$ cat src/rtl/aes_key_expand_seq_pkg.sv
// Shared AES definitions for the key schedule: S-box, word-level helpers,
// round-constant seed and the expansion FSM state type.
package aes_key_expand_seq_pkg;

   typedef enum logic [1:0] {
      IDLE   = 2'd0,
      EXPAND = 2'd1,
      DONE   = 2'd2
   } ks_state_e;

   localparam logic [7:0] RCON_INIT = 8'h01;

   localparam logic [7:0] SBOX [256] = '{
      8'h63, 8'h7c, 8'h77, 8'h7b, 8'hf2, 8'h6b, 8'h6f, 8'hc5, 8'h30, 8'h01, 8'h67, 8'h2b, 8'hfe, 8'hd7, 8'hab, 8'h76,
      8'hca, 8'h82, 8'hc9, 8'h7d, 8'hfa, 8'h59, 8'h47, 8'hf0, 8'had, 8'hd4, 8'ha2, 8'haf, 8'h9c, 8'ha4, 8'h72, 8'hc0,
      8'hb7, 8'hfd, 8'h93, 8'h26, 8'h36, 8'h3f, 8'hf7, 8'hcc, 8'h34, 8'ha5, 8'he5, 8'hf1, 8'h71, 8'hd8, 8'h31, 8'h15,
      8'h04, 8'hc7, 8'h23, 8'hc3, 8'h18, 8'h96, 8'h05, 8'h9a, 8'h07, 8'h12, 8'h80, 8'he2, 8'heb, 8'h27, 8'hb2, 8'h75,
      8'h09, 8'h83, 8'h2c, 8'h1a, 8'h1b, 8'h6e, 8'h5a, 8'ha0, 8'h52, 8'h3b, 8'hd6, 8'hb3, 8'h29, 8'he3, 8'h2f, 8'h84,
      8'h53, 8'hd1, 8'h00, 8'hed, 8'h20, 8'hfc, 8'hb1, 8'h5b, 8'h6a, 8'hcb, 8'hbe, 8'h39, 8'h4a, 8'h4c, 8'h58, 8'hcf,
      8'hd0, 8'hef, 8'haa, 8'hfb, 8'h43, 8'h4d, 8'h33, 8'h85, 8'h45, 8'hf9, 8'h02, 8'h7f, 8'h50, 8'h3c, 8'h9f, 8'ha8,
      8'h51, 8'ha3, 8'h40, 8'h8f, 8'h92, 8'h9d, 8'h38, 8'hf5, 8'hbc, 8'hb6, 8'hda, 8'h21, 8'h10, 8'hff, 8'hf3, 8'hd2,
      8'hcd, 8'h0c, 8'h13, 8'hec, 8'h5f, 8'h97, 8'h44, 8'h17, 8'hc4, 8'ha7, 8'h7e, 8'h3d, 8'h64, 8'h5d, 8'h19, 8'h73,
      8'h60, 8'h81, 8'h4f, 8'hdc, 8'h22, 8'h2a, 8'h90, 8'h88, 8'h46, 8'hee, 8'hb8, 8'h14, 8'hde, 8'h5e, 8'h0b, 8'hdb,
      8'he0, 8'h32, 8'h3a, 8'h0a, 8'h49, 8'h06, 8'h24, 8'h5c, 8'hc2, 8'hd3, 8'hac, 8'h62, 8'h91, 8'h95, 8'he4, 8'h79,
      8'he7, 8'hc8, 8'h37, 8'h6d, 8'h8d, 8'hd5, 8'h4e, 8'ha9, 8'h6c, 8'h56, 8'hf4, 8'hea, 8'h65, 8'h7a, 8'hae, 8'h08,
      8'hba, 8'h78, 8'h25, 8'h2e, 8'h1c, 8'ha6, 8'hb4, 8'hc6, 8'he8, 8'hdd, 8'h74, 8'h1f, 8'h4b, 8'hbd, 8'h8b, 8'h8a,
      8'h70, 8'h3e, 8'hb5, 8'h66, 8'h48, 8'h03, 8'hf6, 8'h0e, 8'h61, 8'h35, 8'h57, 8'hb9, 8'h86, 8'hc1, 8'h1d, 8'h9e,
      8'he1, 8'hf8, 8'h98, 8'h11, 8'h69, 8'hd9, 8'h8e, 8'h94, 8'h9b, 8'h1e, 8'h87, 8'he9, 8'hce, 8'h55, 8'h28, 8'hdf,
      8'h8c, 8'ha1, 8'h89, 8'h0d, 8'hbf, 8'he6, 8'h42, 8'h68, 8'h41, 8'h99, 8'h2d, 8'h0f, 8'hb0, 8'h54, 8'hbb, 8'h16
   };

   function automatic int num_words(input int nr);
      return 4 * (nr + 1);
   endfunction

   function automatic logic [7:0] sub_bytes(input logic [7:0] b);
      return SBOX[b];
   endfunction

   function automatic logic [31:0] sub_word(input logic [31:0] w);
      return {sub_bytes(w[31:24]), sub_bytes(w[23:16]), sub_bytes(w[15:8]), sub_bytes(w[7:0])};
   endfunction

   function automatic logic [31:0] rot_word(input logic [31:0] w);
      return {w[23:0], w[31:24]};
   endfunction

   function automatic logic [7:0] xtime(input logic [7:0] b);
      return {b[6:0], 1'b0} ^ (b[7] ? 8'h1b : 8'h00);
   endfunction

endpackage

$ cat src/rtl/aes_sub_word.sv
// Four parallel S-box lookups on a 32-bit word; purely combinational so it
// can also serve an inverse-cipher key schedule.
module aes_sub_word
   import aes_key_expand_seq_pkg::*;
(
   input  logic [31:0] word_in,
   output logic [31:0] word_out
);

   assign word_out = sub_word(word_in);

endmodule

$ cat src/rtl/aes_key_expand_seq.sv
// Iterative AES key expansion: one schedule word per clock into a register
// array that is held as k_sch once ready is set.
module aes_key_expand_seq
   import aes_key_expand_seq_pkg::*;
#(
   parameter int Nk = 4,
   parameter int Nr = Nk + 6
)
(
   input  logic              clk,
   input  logic              rst_n,
   input  logic              key_load,
   input  logic [32*Nk-1:0]  key,
   output logic [127:0]      k_sch [0:Nr],
   output logic              busy,
   output logic              ready,
   output ks_state_e         state_dbg
);

   localparam int W = num_words(Nr);

   // key_load is a fire-and-forget pulse with no back-pressure: it is honoured
   // in every state. ready is a level that stays high until the next key_load.
   ks_state_e   state_q, state_d;
   logic [5:0]  i_q;
   logic [2:0]  phase_q;
   logic [7:0]  rcon_q;
   logic        busy_q, ready_q;
   logic        load_word;
   logic [31:0] w_q   [W];
   logic [31:0] win_q [Nk];
   logic [31:0] prev_word, rot_in, sub_out, temp, new_word;

   always_comb begin
      state_d   = state_q;
      load_word = 1'b0;
      if (key_load) begin
         state_d = EXPAND;
      end else if (state_q == EXPAND) begin
         load_word = 1'b1;
         if (i_q == 6'(W - 1)) state_d = DONE;
      end
   end

   always_ff @(posedge clk or negedge rst_n) begin
      if (!rst_n) begin
         state_q <= IDLE;
         busy_q  <= 1'b0;
         ready_q <= 1'b0;
         i_q     <= '0;
         phase_q <= '0;
         rcon_q  <= RCON_INIT;
      end else begin
         state_q <= state_d;
         busy_q  <= (state_d == EXPAND);
         ready_q <= (state_d == DONE);
         if (key_load) begin
            i_q     <= 6'(Nk);
            phase_q <= '0;
            rcon_q  <= RCON_INIT;
         end else if (load_word) begin
            i_q     <= i_q + 6'd1;
            phase_q <= (phase_q == 3'(Nk - 1)) ? 3'd0 : phase_q + 3'd1;
            if (phase_q == 3'd0) rcon_q <= xtime(rcon_q);
         end
      end
   end

   // phase_q tracks i mod Nk so no divider is needed for the Nk=6 case.
   assign prev_word = win_q[Nk-1];
   assign rot_in    = (phase_q == 3'd0) ? rot_word(prev_word) : prev_word;

   aes_sub_word u_sub_word (
      .word_in  (rot_in),
      .word_out (sub_out)
   );

   always_comb begin
      temp = prev_word;
      if (phase_q == 3'd0)                temp = sub_out ^ {rcon_q, 24'h0};
      else if (Nk == 8 && phase_q == 3'd4) temp = sub_out;
   end

   assign new_word = win_q[0] ^ temp;

   always_ff @(posedge clk or negedge rst_n) begin
      if (!rst_n) begin
         for (int j = 0; j < W; j++)  w_q[j]   <= '0;
         for (int j = 0; j < Nk; j++) win_q[j] <= '0;
      end else if (key_load) begin
         for (int j = 0; j < Nk; j++) begin
            w_q[j]   <= key[32*(Nk-1-j) +: 32];
            win_q[j] <= key[32*(Nk-1-j) +: 32];
         end
      end else if (load_word) begin
         for (int j = Nk; j < W; j++)
            if (i_q == 6'(j)) w_q[j] <= new_word;
         for (int j = 0; j < Nk - 1; j++) win_q[j] <= win_q[j+1];
         win_q[Nk-1] <= new_word;
      end
   end

   always_comb begin
      for (int r = 0; r <= Nr; r++)
         k_sch[r] = {w_q[4*r], w_q[4*r+1], w_q[4*r+2], w_q[4*r+3]};
   end

   assign busy      = busy_q;
   assign ready     = ready_q;
   assign state_dbg = state_q;

endmodule

$ cat config.mk
export PLATFORM = ihp-sg13g2
export DESIGN_NAME = aes_key_expand_seq
export DESIGN_NICKNAME = d
export VERILOG_FILES = /design/src/rtl/aes_key_expand_seq_pkg.sv /design/src/rtl/aes_sub_word.sv /design/src/rtl/aes_key_expand_seq.sv
export SDC_FILE = /design/constraint.sdc
export NUM_CORES = 2
export LEC_CHECK = 0
export ABC_AREA = 0
export BUFFER_PORTS_ARGS = -buffer_cell sg13g2_buf_2
export CAP_MARGIN = 20
export CORE_ASPECT_RATIO = 1.5
export CORE_MARGIN = 24
export CORE_UTILIZATION = 60
export DETAILED_ROUTE_END_ITERATION = 10
export GPL_TIMING_DRIVEN = 1
export PLACE_DENSITY = 0.87
export SYNTH_ARGS = -nofsm -noshare
export SYNTH_HDL_FRONTEND = slang
export SYNTH_HIERARCHICAL = 1
export SYNTH_SLANG_ARGS = --single-unit
$ cat constraint.sdc
create_clock -name clk -period 4.3 [get_ports clk]
set_clock_uncertainty 0.1 [all_clocks]
set_input_delay 0.215 -clock clk [delete_from_list [all_inputs] [get_ports clk]]
set_output_delay 0.215 -clock clk [all_outputs]
set_load 0.01 [all_outputs]
; ---- After elaboration in Yosys (flattened, before gate mapping)
; Memories as Yosys holds them, arrays and structs flattened.
; Index checks and enable logic that the tools add are counted.
[word_totals]
register_bits = 1557
mem_bits_ro = 8192
input_bits = 131
out_inout_bits = 1412
wordCells = 186
mem_count = 4
[op_classes]
n_addsub = 2
order_cmp = 4
eq_ne = 44
muxes = 26
bitwise_logic = 8
n_reduce_logical = 44
[memory_table]
columns = memory, words, width, rd, rd_clocked_by_memory_dff, write_ports, line
row1 = (name not given), 256, 8, 1, 0, 0, aes_key_expand_seq_pkg.sv:37  ; return SBOX[b];
row2 = (name not given), 256, 8, 1, 0, 0, aes_key_expand_seq_pkg.sv:37
row3 = (name not given), 256, 8, 1, 0, 0, aes_key_expand_seq_pkg.sv:37
row4 = (name not given), 256, 8, 1, 0, 0, aes_key_expand_seq_pkg.sv:37
[op_table]
columns = op, n
row1 = $mux 128, 2
row2 = $reduce_and 3->1, 40
row3 = $eq 6x5->1 const B, 16
row4 = $mux 8, 11
row5 = $eq 6x6->1 const B, 12
row6 = $mux 32, 2
row7 = $xor 32x32->32, 2
row8 = $eq 6x4->1 const B, 8
row9 = $ge 9x9->1 const B, 4
row10 = $not 8->9, 4
row11 = $eq 6x3->1 const B, 4
row12 = $mux 6, 2
row13 = $mux 3, 3
row14 = $xor 8x5->8, 1
row15 = $add 6x1->6 const B, 1
row16 = $mux 2, 3
row17 = $mux 5, 1
row18 = $eq 2x1->1 const B, 2
row19 = $reduce_bool 2->1, 2
row20 = $add 3x1->3 const B, 1
row21 = $eq 3x2->1 const B, 1
row22 = $logic_not 3->1, 1
row23 = $eq 2x2->1 const B, 1
row24 = $mux 1, 2
row25 = other kinds (2), 2

; ---- Depth between registers and ports, before layout
[depth]
word_depth = 11
ltp_mapped = 22
mapped_depth_nobuf = 12

; ---- By module
; The synthesis kept the hierarchy.
[by_module_without_submodules]
columns = module, n_inst, cells_each, area_per_inst_um2, seq_area_each_um2
row1 = aes_key_expand_seq, 1, 4009, 116596.7, 76275.6
row2 = aes_sub_word, 1, 2599, 28427.0, 0.0

; ---- Worst setup path before layout
; OpenSTA, ideal clock, no wires.
[synth_timing]
path_kind = register to register
startpoint = register phase_q[0]
endpoint = register win_q, in the netlist prev_word[24]
setup_ps = 117
t_arrival_ps = 2497
t_required_ps = 4083
path_slack_ps = 1586
stages_incl_launch_ff = 23
n_path_buf = 10
synth_period_minus_slack_ps = 2714
path_cell_list = dfrbpq_1 buf_4 nor3_1 buf_4 buf_8 buf_4 buf_2 mux2_1 buf_8 buf_16 and2_1 buf_2 o21ai_1 nand4_1 nand2b_1 a221oi_1 nor3_1 xnor2_1 xnor2_1 o21ai_1 buf_2 buf_1 a21o_1
[synth_via]
elab_chain_cells = 11
[synth_rtl]
columns = item, line
row1 = start: declaration, aes_key_expand_seq.sv:26  ; logic [2:0] phase_q;
row2 = start signal: assignment, aes_key_expand_seq.sv:63  ; phase_q <= (phase_q == 3'(Nk - 1)) ? 3'd0 : phase_q + 3'd1;
row3 = $logic_not 3->1, aes_key_expand_seq.sv:71  ; assign rot_in = (phase_q == 3'd0) ? rot_word(prev_word) : prev_word;
row4 = $mux 32, aes_key_expand_seq.sv:71
row5 = named net rot_in[26], aes_key_expand_seq.sv:32  ; logic [31:0] prev_word, rot_in, sub_out, temp, new_word;
row6 = $not 8->9 (not written as such), aes_key_expand_seq_pkg.sv:37
row7 = $mem_v2 256x8, --
row8 = $mux 8 (not written as such) (2 in series), aes_key_expand_seq_pkg.sv:37
row9 = named net sub_out[24], aes_key_expand_seq.sv:32
row10 = $xor 32x32->32, aes_key_expand_seq.sv:80  ; if (phase_q == 3'd0) temp = sub_out ^ {rcon_q, 24'h0};
row11 = $mux 32, aes_key_expand_seq.sv:80
row12 = $xor 32x32->32, aes_key_expand_seq.sv:84  ; assign new_word = win_q[0] ^ temp;
row13 = $mux 128, aes_key_expand_seq.sv:95  ; end else if (load_word) begin
row14 = $mux 128, aes_key_expand_seq.sv:90  ; end else if (key_load) begin
row15 = end signal: indexed assignment, aes_key_expand_seq.sv:93  ; win_q[j] <= key[32*(Nk-1-j) +: 32];
row16 = end signal: indexed assignment, aes_key_expand_seq.sv:99  ; win_q[Nk-1] <= new_word;
row17 = end: declaration, aes_key_expand_seq.sv:31  ; logic [31:0] win_q [Nk];
; The timed path passes the listed nets, and every way through them passes these cells. The select of a mux whose other input is x is not followed.
; A chain may end at the register's enable or synchronous reset.

; ---- Worst setup path in the final report
[layout_timing]
startpoint = register phase_q[0]
endpoint = register w_q, in the netlist k_sch[108]
[layout_via]
elab_chain_cells = 9
[layout_rtl]
columns = item, line
row1 = $logic_not 3->1, aes_key_expand_seq.sv:71
row2 = $mux 32, aes_key_expand_seq.sv:71
row3 = named net rot_in[12], aes_key_expand_seq.sv:32
row4 = $not 8->9 (not written as such), aes_key_expand_seq_pkg.sv:37
row5 = $mem_v2 256x8, --
row6 = $mux 8 (not written as such) (2 in series), aes_key_expand_seq_pkg.sv:37
row7 = named net sub_out[12], aes_key_expand_seq.sv:32
row8 = $xor 32x32->32, aes_key_expand_seq.sv:80
row9 = $mux 32, aes_key_expand_seq.sv:80
row10 = $xor 32x32->32, aes_key_expand_seq.sv:84
row11 = end signal: indexed assignment, aes_key_expand_seq.sv:92  ; w_q[j] <= key[32*(Nk-1-j) +: 32];
row12 = end signal: indexed assignment, aes_key_expand_seq.sv:97  ; if (i_q == 6'(j)) w_q[j] <= new_word;
row13 = end: declaration, aes_key_expand_seq.sv:30  ; logic [31:0] w_q [W];
; The timed path passes the listed nets, and every way through them passes these cells. The select of a mux whose other input is x is not followed.

==> impl_metrics.csv <==
group,metric,value,unit
clock_network,insertion_delay,0.44,ns
timing,setup_ws,0.1307,ns
critical_path,worstSetupStartpoint,"phase_q[0]",
worst_hold_path,hp-class,"register to register",
timing,drv_slew,0,
power,cellPowerDensity,353.5,nW/um2
critical_path,r2r-start,"phase_q[0]",
die,nWellTaps,0,
routing,routedWlPerCell,59.65,um
placement,dp_slack,0.4509,ns
cells_and_area,seqCellArea,76280,um2
cells_and_area,final_area,167200,um2
synth,mappedNetlistArea,145000,um2
clock_network,cts_root_buf,"buf_16",
clock_network,h-tree-depth,5,
synth,ys_warn_count,4,
cells_and_area,final_cell_mix,"mux2_1, buf_2, dfrbpq_1, buf_1, o21ai_1",
critical_path,worstSetupPathType,"register to register",
routing,viasPerCell,8.491,
synth,synth.largest_area_cell,"dfrbpq_1",
synth,synth_area_per_cell,21.95,um2
timing,period_share,96.96,%
routing,drtPass1Iterations,10,
die,std_cell_rows,158,
cells_and_area,final_common_cell,"mux2_1",
grt,grt_usage,22.27,%
placement,gp_congestion,0.7464,
placement,dpl-instance-area,153800,um2
routing,drt-metal2-wl,221200,um
critical_path,cp.required,4.49,ns
routing,drtIter0Drc,10950,
cells_and_area,final_nets,8986,
status,violations,"max-fanout violations",
clock_network,clock_sink_count,1557,
grt,overflow,0,
routing,antenna_left,0,
power,peakVddDrop,14730,uV
critical_path,critPathArrivalTime,4.36,ns
critical_path,r2r-end,"k_sch[108]",
die,initial_core_util,60.51,%
clock_network,clk_pin_slew_worst_paths,0.03,ns
synth,ys_top_cells_by_area,"dfrbpq_1, mux2_1, buf_8",
die,die_w,449.4,um
timing,min_period,4.169,ns
die,dieArea,292200,um2
timing,tns,0,ns
critical_path,cp-endpoint,"k_sch[108]",
critical_path,end_kind,"register",
grt,grt_start_max_net_pins,17,
status,outcome,"complete, but fails checks",
routing,drt_wl_total,529300,um
timing,drv_fanout,2,
timing,relSlewSlack,54.92,%
flow_run,drv_cap,0,
placement,numPortBuffers,1542,
synth,synth_seq_cells,1557,
timing,holdWs,0.2146,ns
timing,fmax,0.2398,GHz
synth,ys_seq_area_share,52.60,%
timing,hold_viol_final,0,
routing,vias,75340,
grt,grt_pass1_wl,709300,um
timing,rsz0062_at_grt,"false",
cells_and_area,fill_cells,8856,
placement,place_inst,8479,
die,core-area,239700,um2
grt,grt_pass1_vias,68420,
critical_path,ff2ff_path_depth,17,
cells_and_area,final_cell_count_no_fill,8873,
synth,synth_nets,6739,
grt,antenna_found_initial,2,
clock_network,cts_tree,"done",
clock_network,cts-buffers-inserted,244,
power,cellLeakagePower,6174,nW
cells_and_area,drive_above_1_share,22.57,%
synth,yosys.cell_types.count,41,
clock_network,clk_path_buf_depth,4,
critical_path,critPathMaxFanout,8,
timing,setup_violations,0,
synth,syn_inst,6608,
die,ios,1543,
critical_path,critPathLaunchType,"register",
cells_and_area,area_delta_synth_final,15.30,%
routing,wl_metal4,89260,um
die,fp.dieH,650.1,um
critical_path,reg2reg_slack,0.13,ns
routing,drc,0,
routing,wl_metal3,211700,um
clock_network,cts_resized,0,
placement,post-dp-hpwl,369700,um
cells_and_area,multi_input_area,53860,um2
timing,worst_pin_slew,1.130,ns
synth,yosysTopAreaCellShare,52.60,%
-- registers in the layout, summed over array words and instances (netlist names) --
| name | flops |
|---|---|
| rcon_q | 8 |
| i_q | 6 |
| phase_q | 3 |
| ready | 1 |
| prev_word | 32 |
| win_q | 96 |
| busy | 1 |
| k_sch | 1408 |
| state_dbg | 2 |
-- timing repair --
action | 4_1_cts | 5_1_grt
setup buffers | 0 | 0
endpoints found under the hold margin | 255 | 0
hold buffers | 130 | 0
-- per-layer routing --
metal   part of all wire [%]  track usage (%)  vias to the layer above
Metal4                    17            7.987                      752
Metal3                    40            31.59                     8601
Metal1                     -                -                    29010
Metal5                   1.4           0.5926                        -
Metal2                    42            51.47                    36970
-- worst max-delay path, cell delays in order, from the launching register on --
cell and delay [ns]:
dfrbpq_1 0.21, nor3_1 0.33, buf_2 0.26, buf_1 0.14
mux2_1 0.24, buf_1 0.22, buf_1 0.22, nand2b_1 0.24
a22oi_1 0.13, a21oi_1 0.11, a21oi_1 0.08, a221oi_1 0.37
or4_1 0.21, mux2_1 0.12, xor2_1 0.22, buf_2 0.33
buf_1 0.28, mux2_1 0.20
-- synthesized netlist by cell type --
master and count:
mux2_1 1648, dfrbpq_1 1557, o21ai_1 512, a21oi_1 295, buf_8 282, nand2_1 261
buf_4 253, nor2_1 222, buf_2 201, a221oi_1 162, a22oi_1 130, nand2b_1 125
buf_1 116, a21o_1 103, nor2b_1 94, nand3_1 86, nor3_1 67, or2_1 55
and2_1 53, xor2_1 51, inv_1 49, nand4_1 41, buf_16 32, nor4_1 29
nor2_2 24, nor2b_2 22, xnor2_1 20, inv_2 18, nand2_2 16, nand3b_1 15
nand2b_2 11, nor3_2 11, and3_1 10, and4_1 10, nor4_2 6, or4_1 6
inv_4 5, or3_1 5, and2_2 2, mux4_1 2, a21oi_2 1
-- worst min-delay path by stage --
stage             endpoint   startpoint  cells past startpoint
2_1_floorplan    rcon_q[6]    rcon_q[5]                      2
6_report        k_sch[665]   k_sch[665]                      1
5_1_grt         win_q[117]     key[117]                      3
3_3_place_gp   k_sch[1299]  k_sch[1299]                      2
4_1_cts        k_sch[1362]      key[82]                      3
3_5_place_dp   k_sch[1302]  k_sch[1302]                      2
-- power breakdown --
part	switching, mW	internal (mW)
logic	15.9	6.81
registers	1.32	21.9
clock network	4.77	8.36
-- layout make-up --
class	instances	area share, %
inverter	72	0.2702
sequential	1557	45.62
clock buffer	247	6.700
antenna	15	0.04883
clock inverter	2	0.007596
timing repair buffer	2885	15.15
multi-input combinational	4095	32.21
-- through the flow --
step | power [mW] | utilization [%]
6_report | 59.11 | 69.77
2_1_floorplan | 38.91 | -
5_1_grt | 60.18 | 69.74
3_3_place_gp | 43.61 | 64.17
3_5_place_dp | 44.13 | 64.17
4_1_cts | 57.31 | 69.74
-- cell families after synthesis --
| logic type | after synthesis | synth area share, % |
|---|---|---|
| flops | 1557 | 52.60 |
| compound gates | 1203 | 8.554 |
| mux | 1650 | 20.67 |
| simple gates | 1171 | 7.200 |
| xor+xnor | 71 | 0.7106 |
| buf+inv | 956 | 10.27 |
Note: power is estimated with default switching activity, not from simulation.
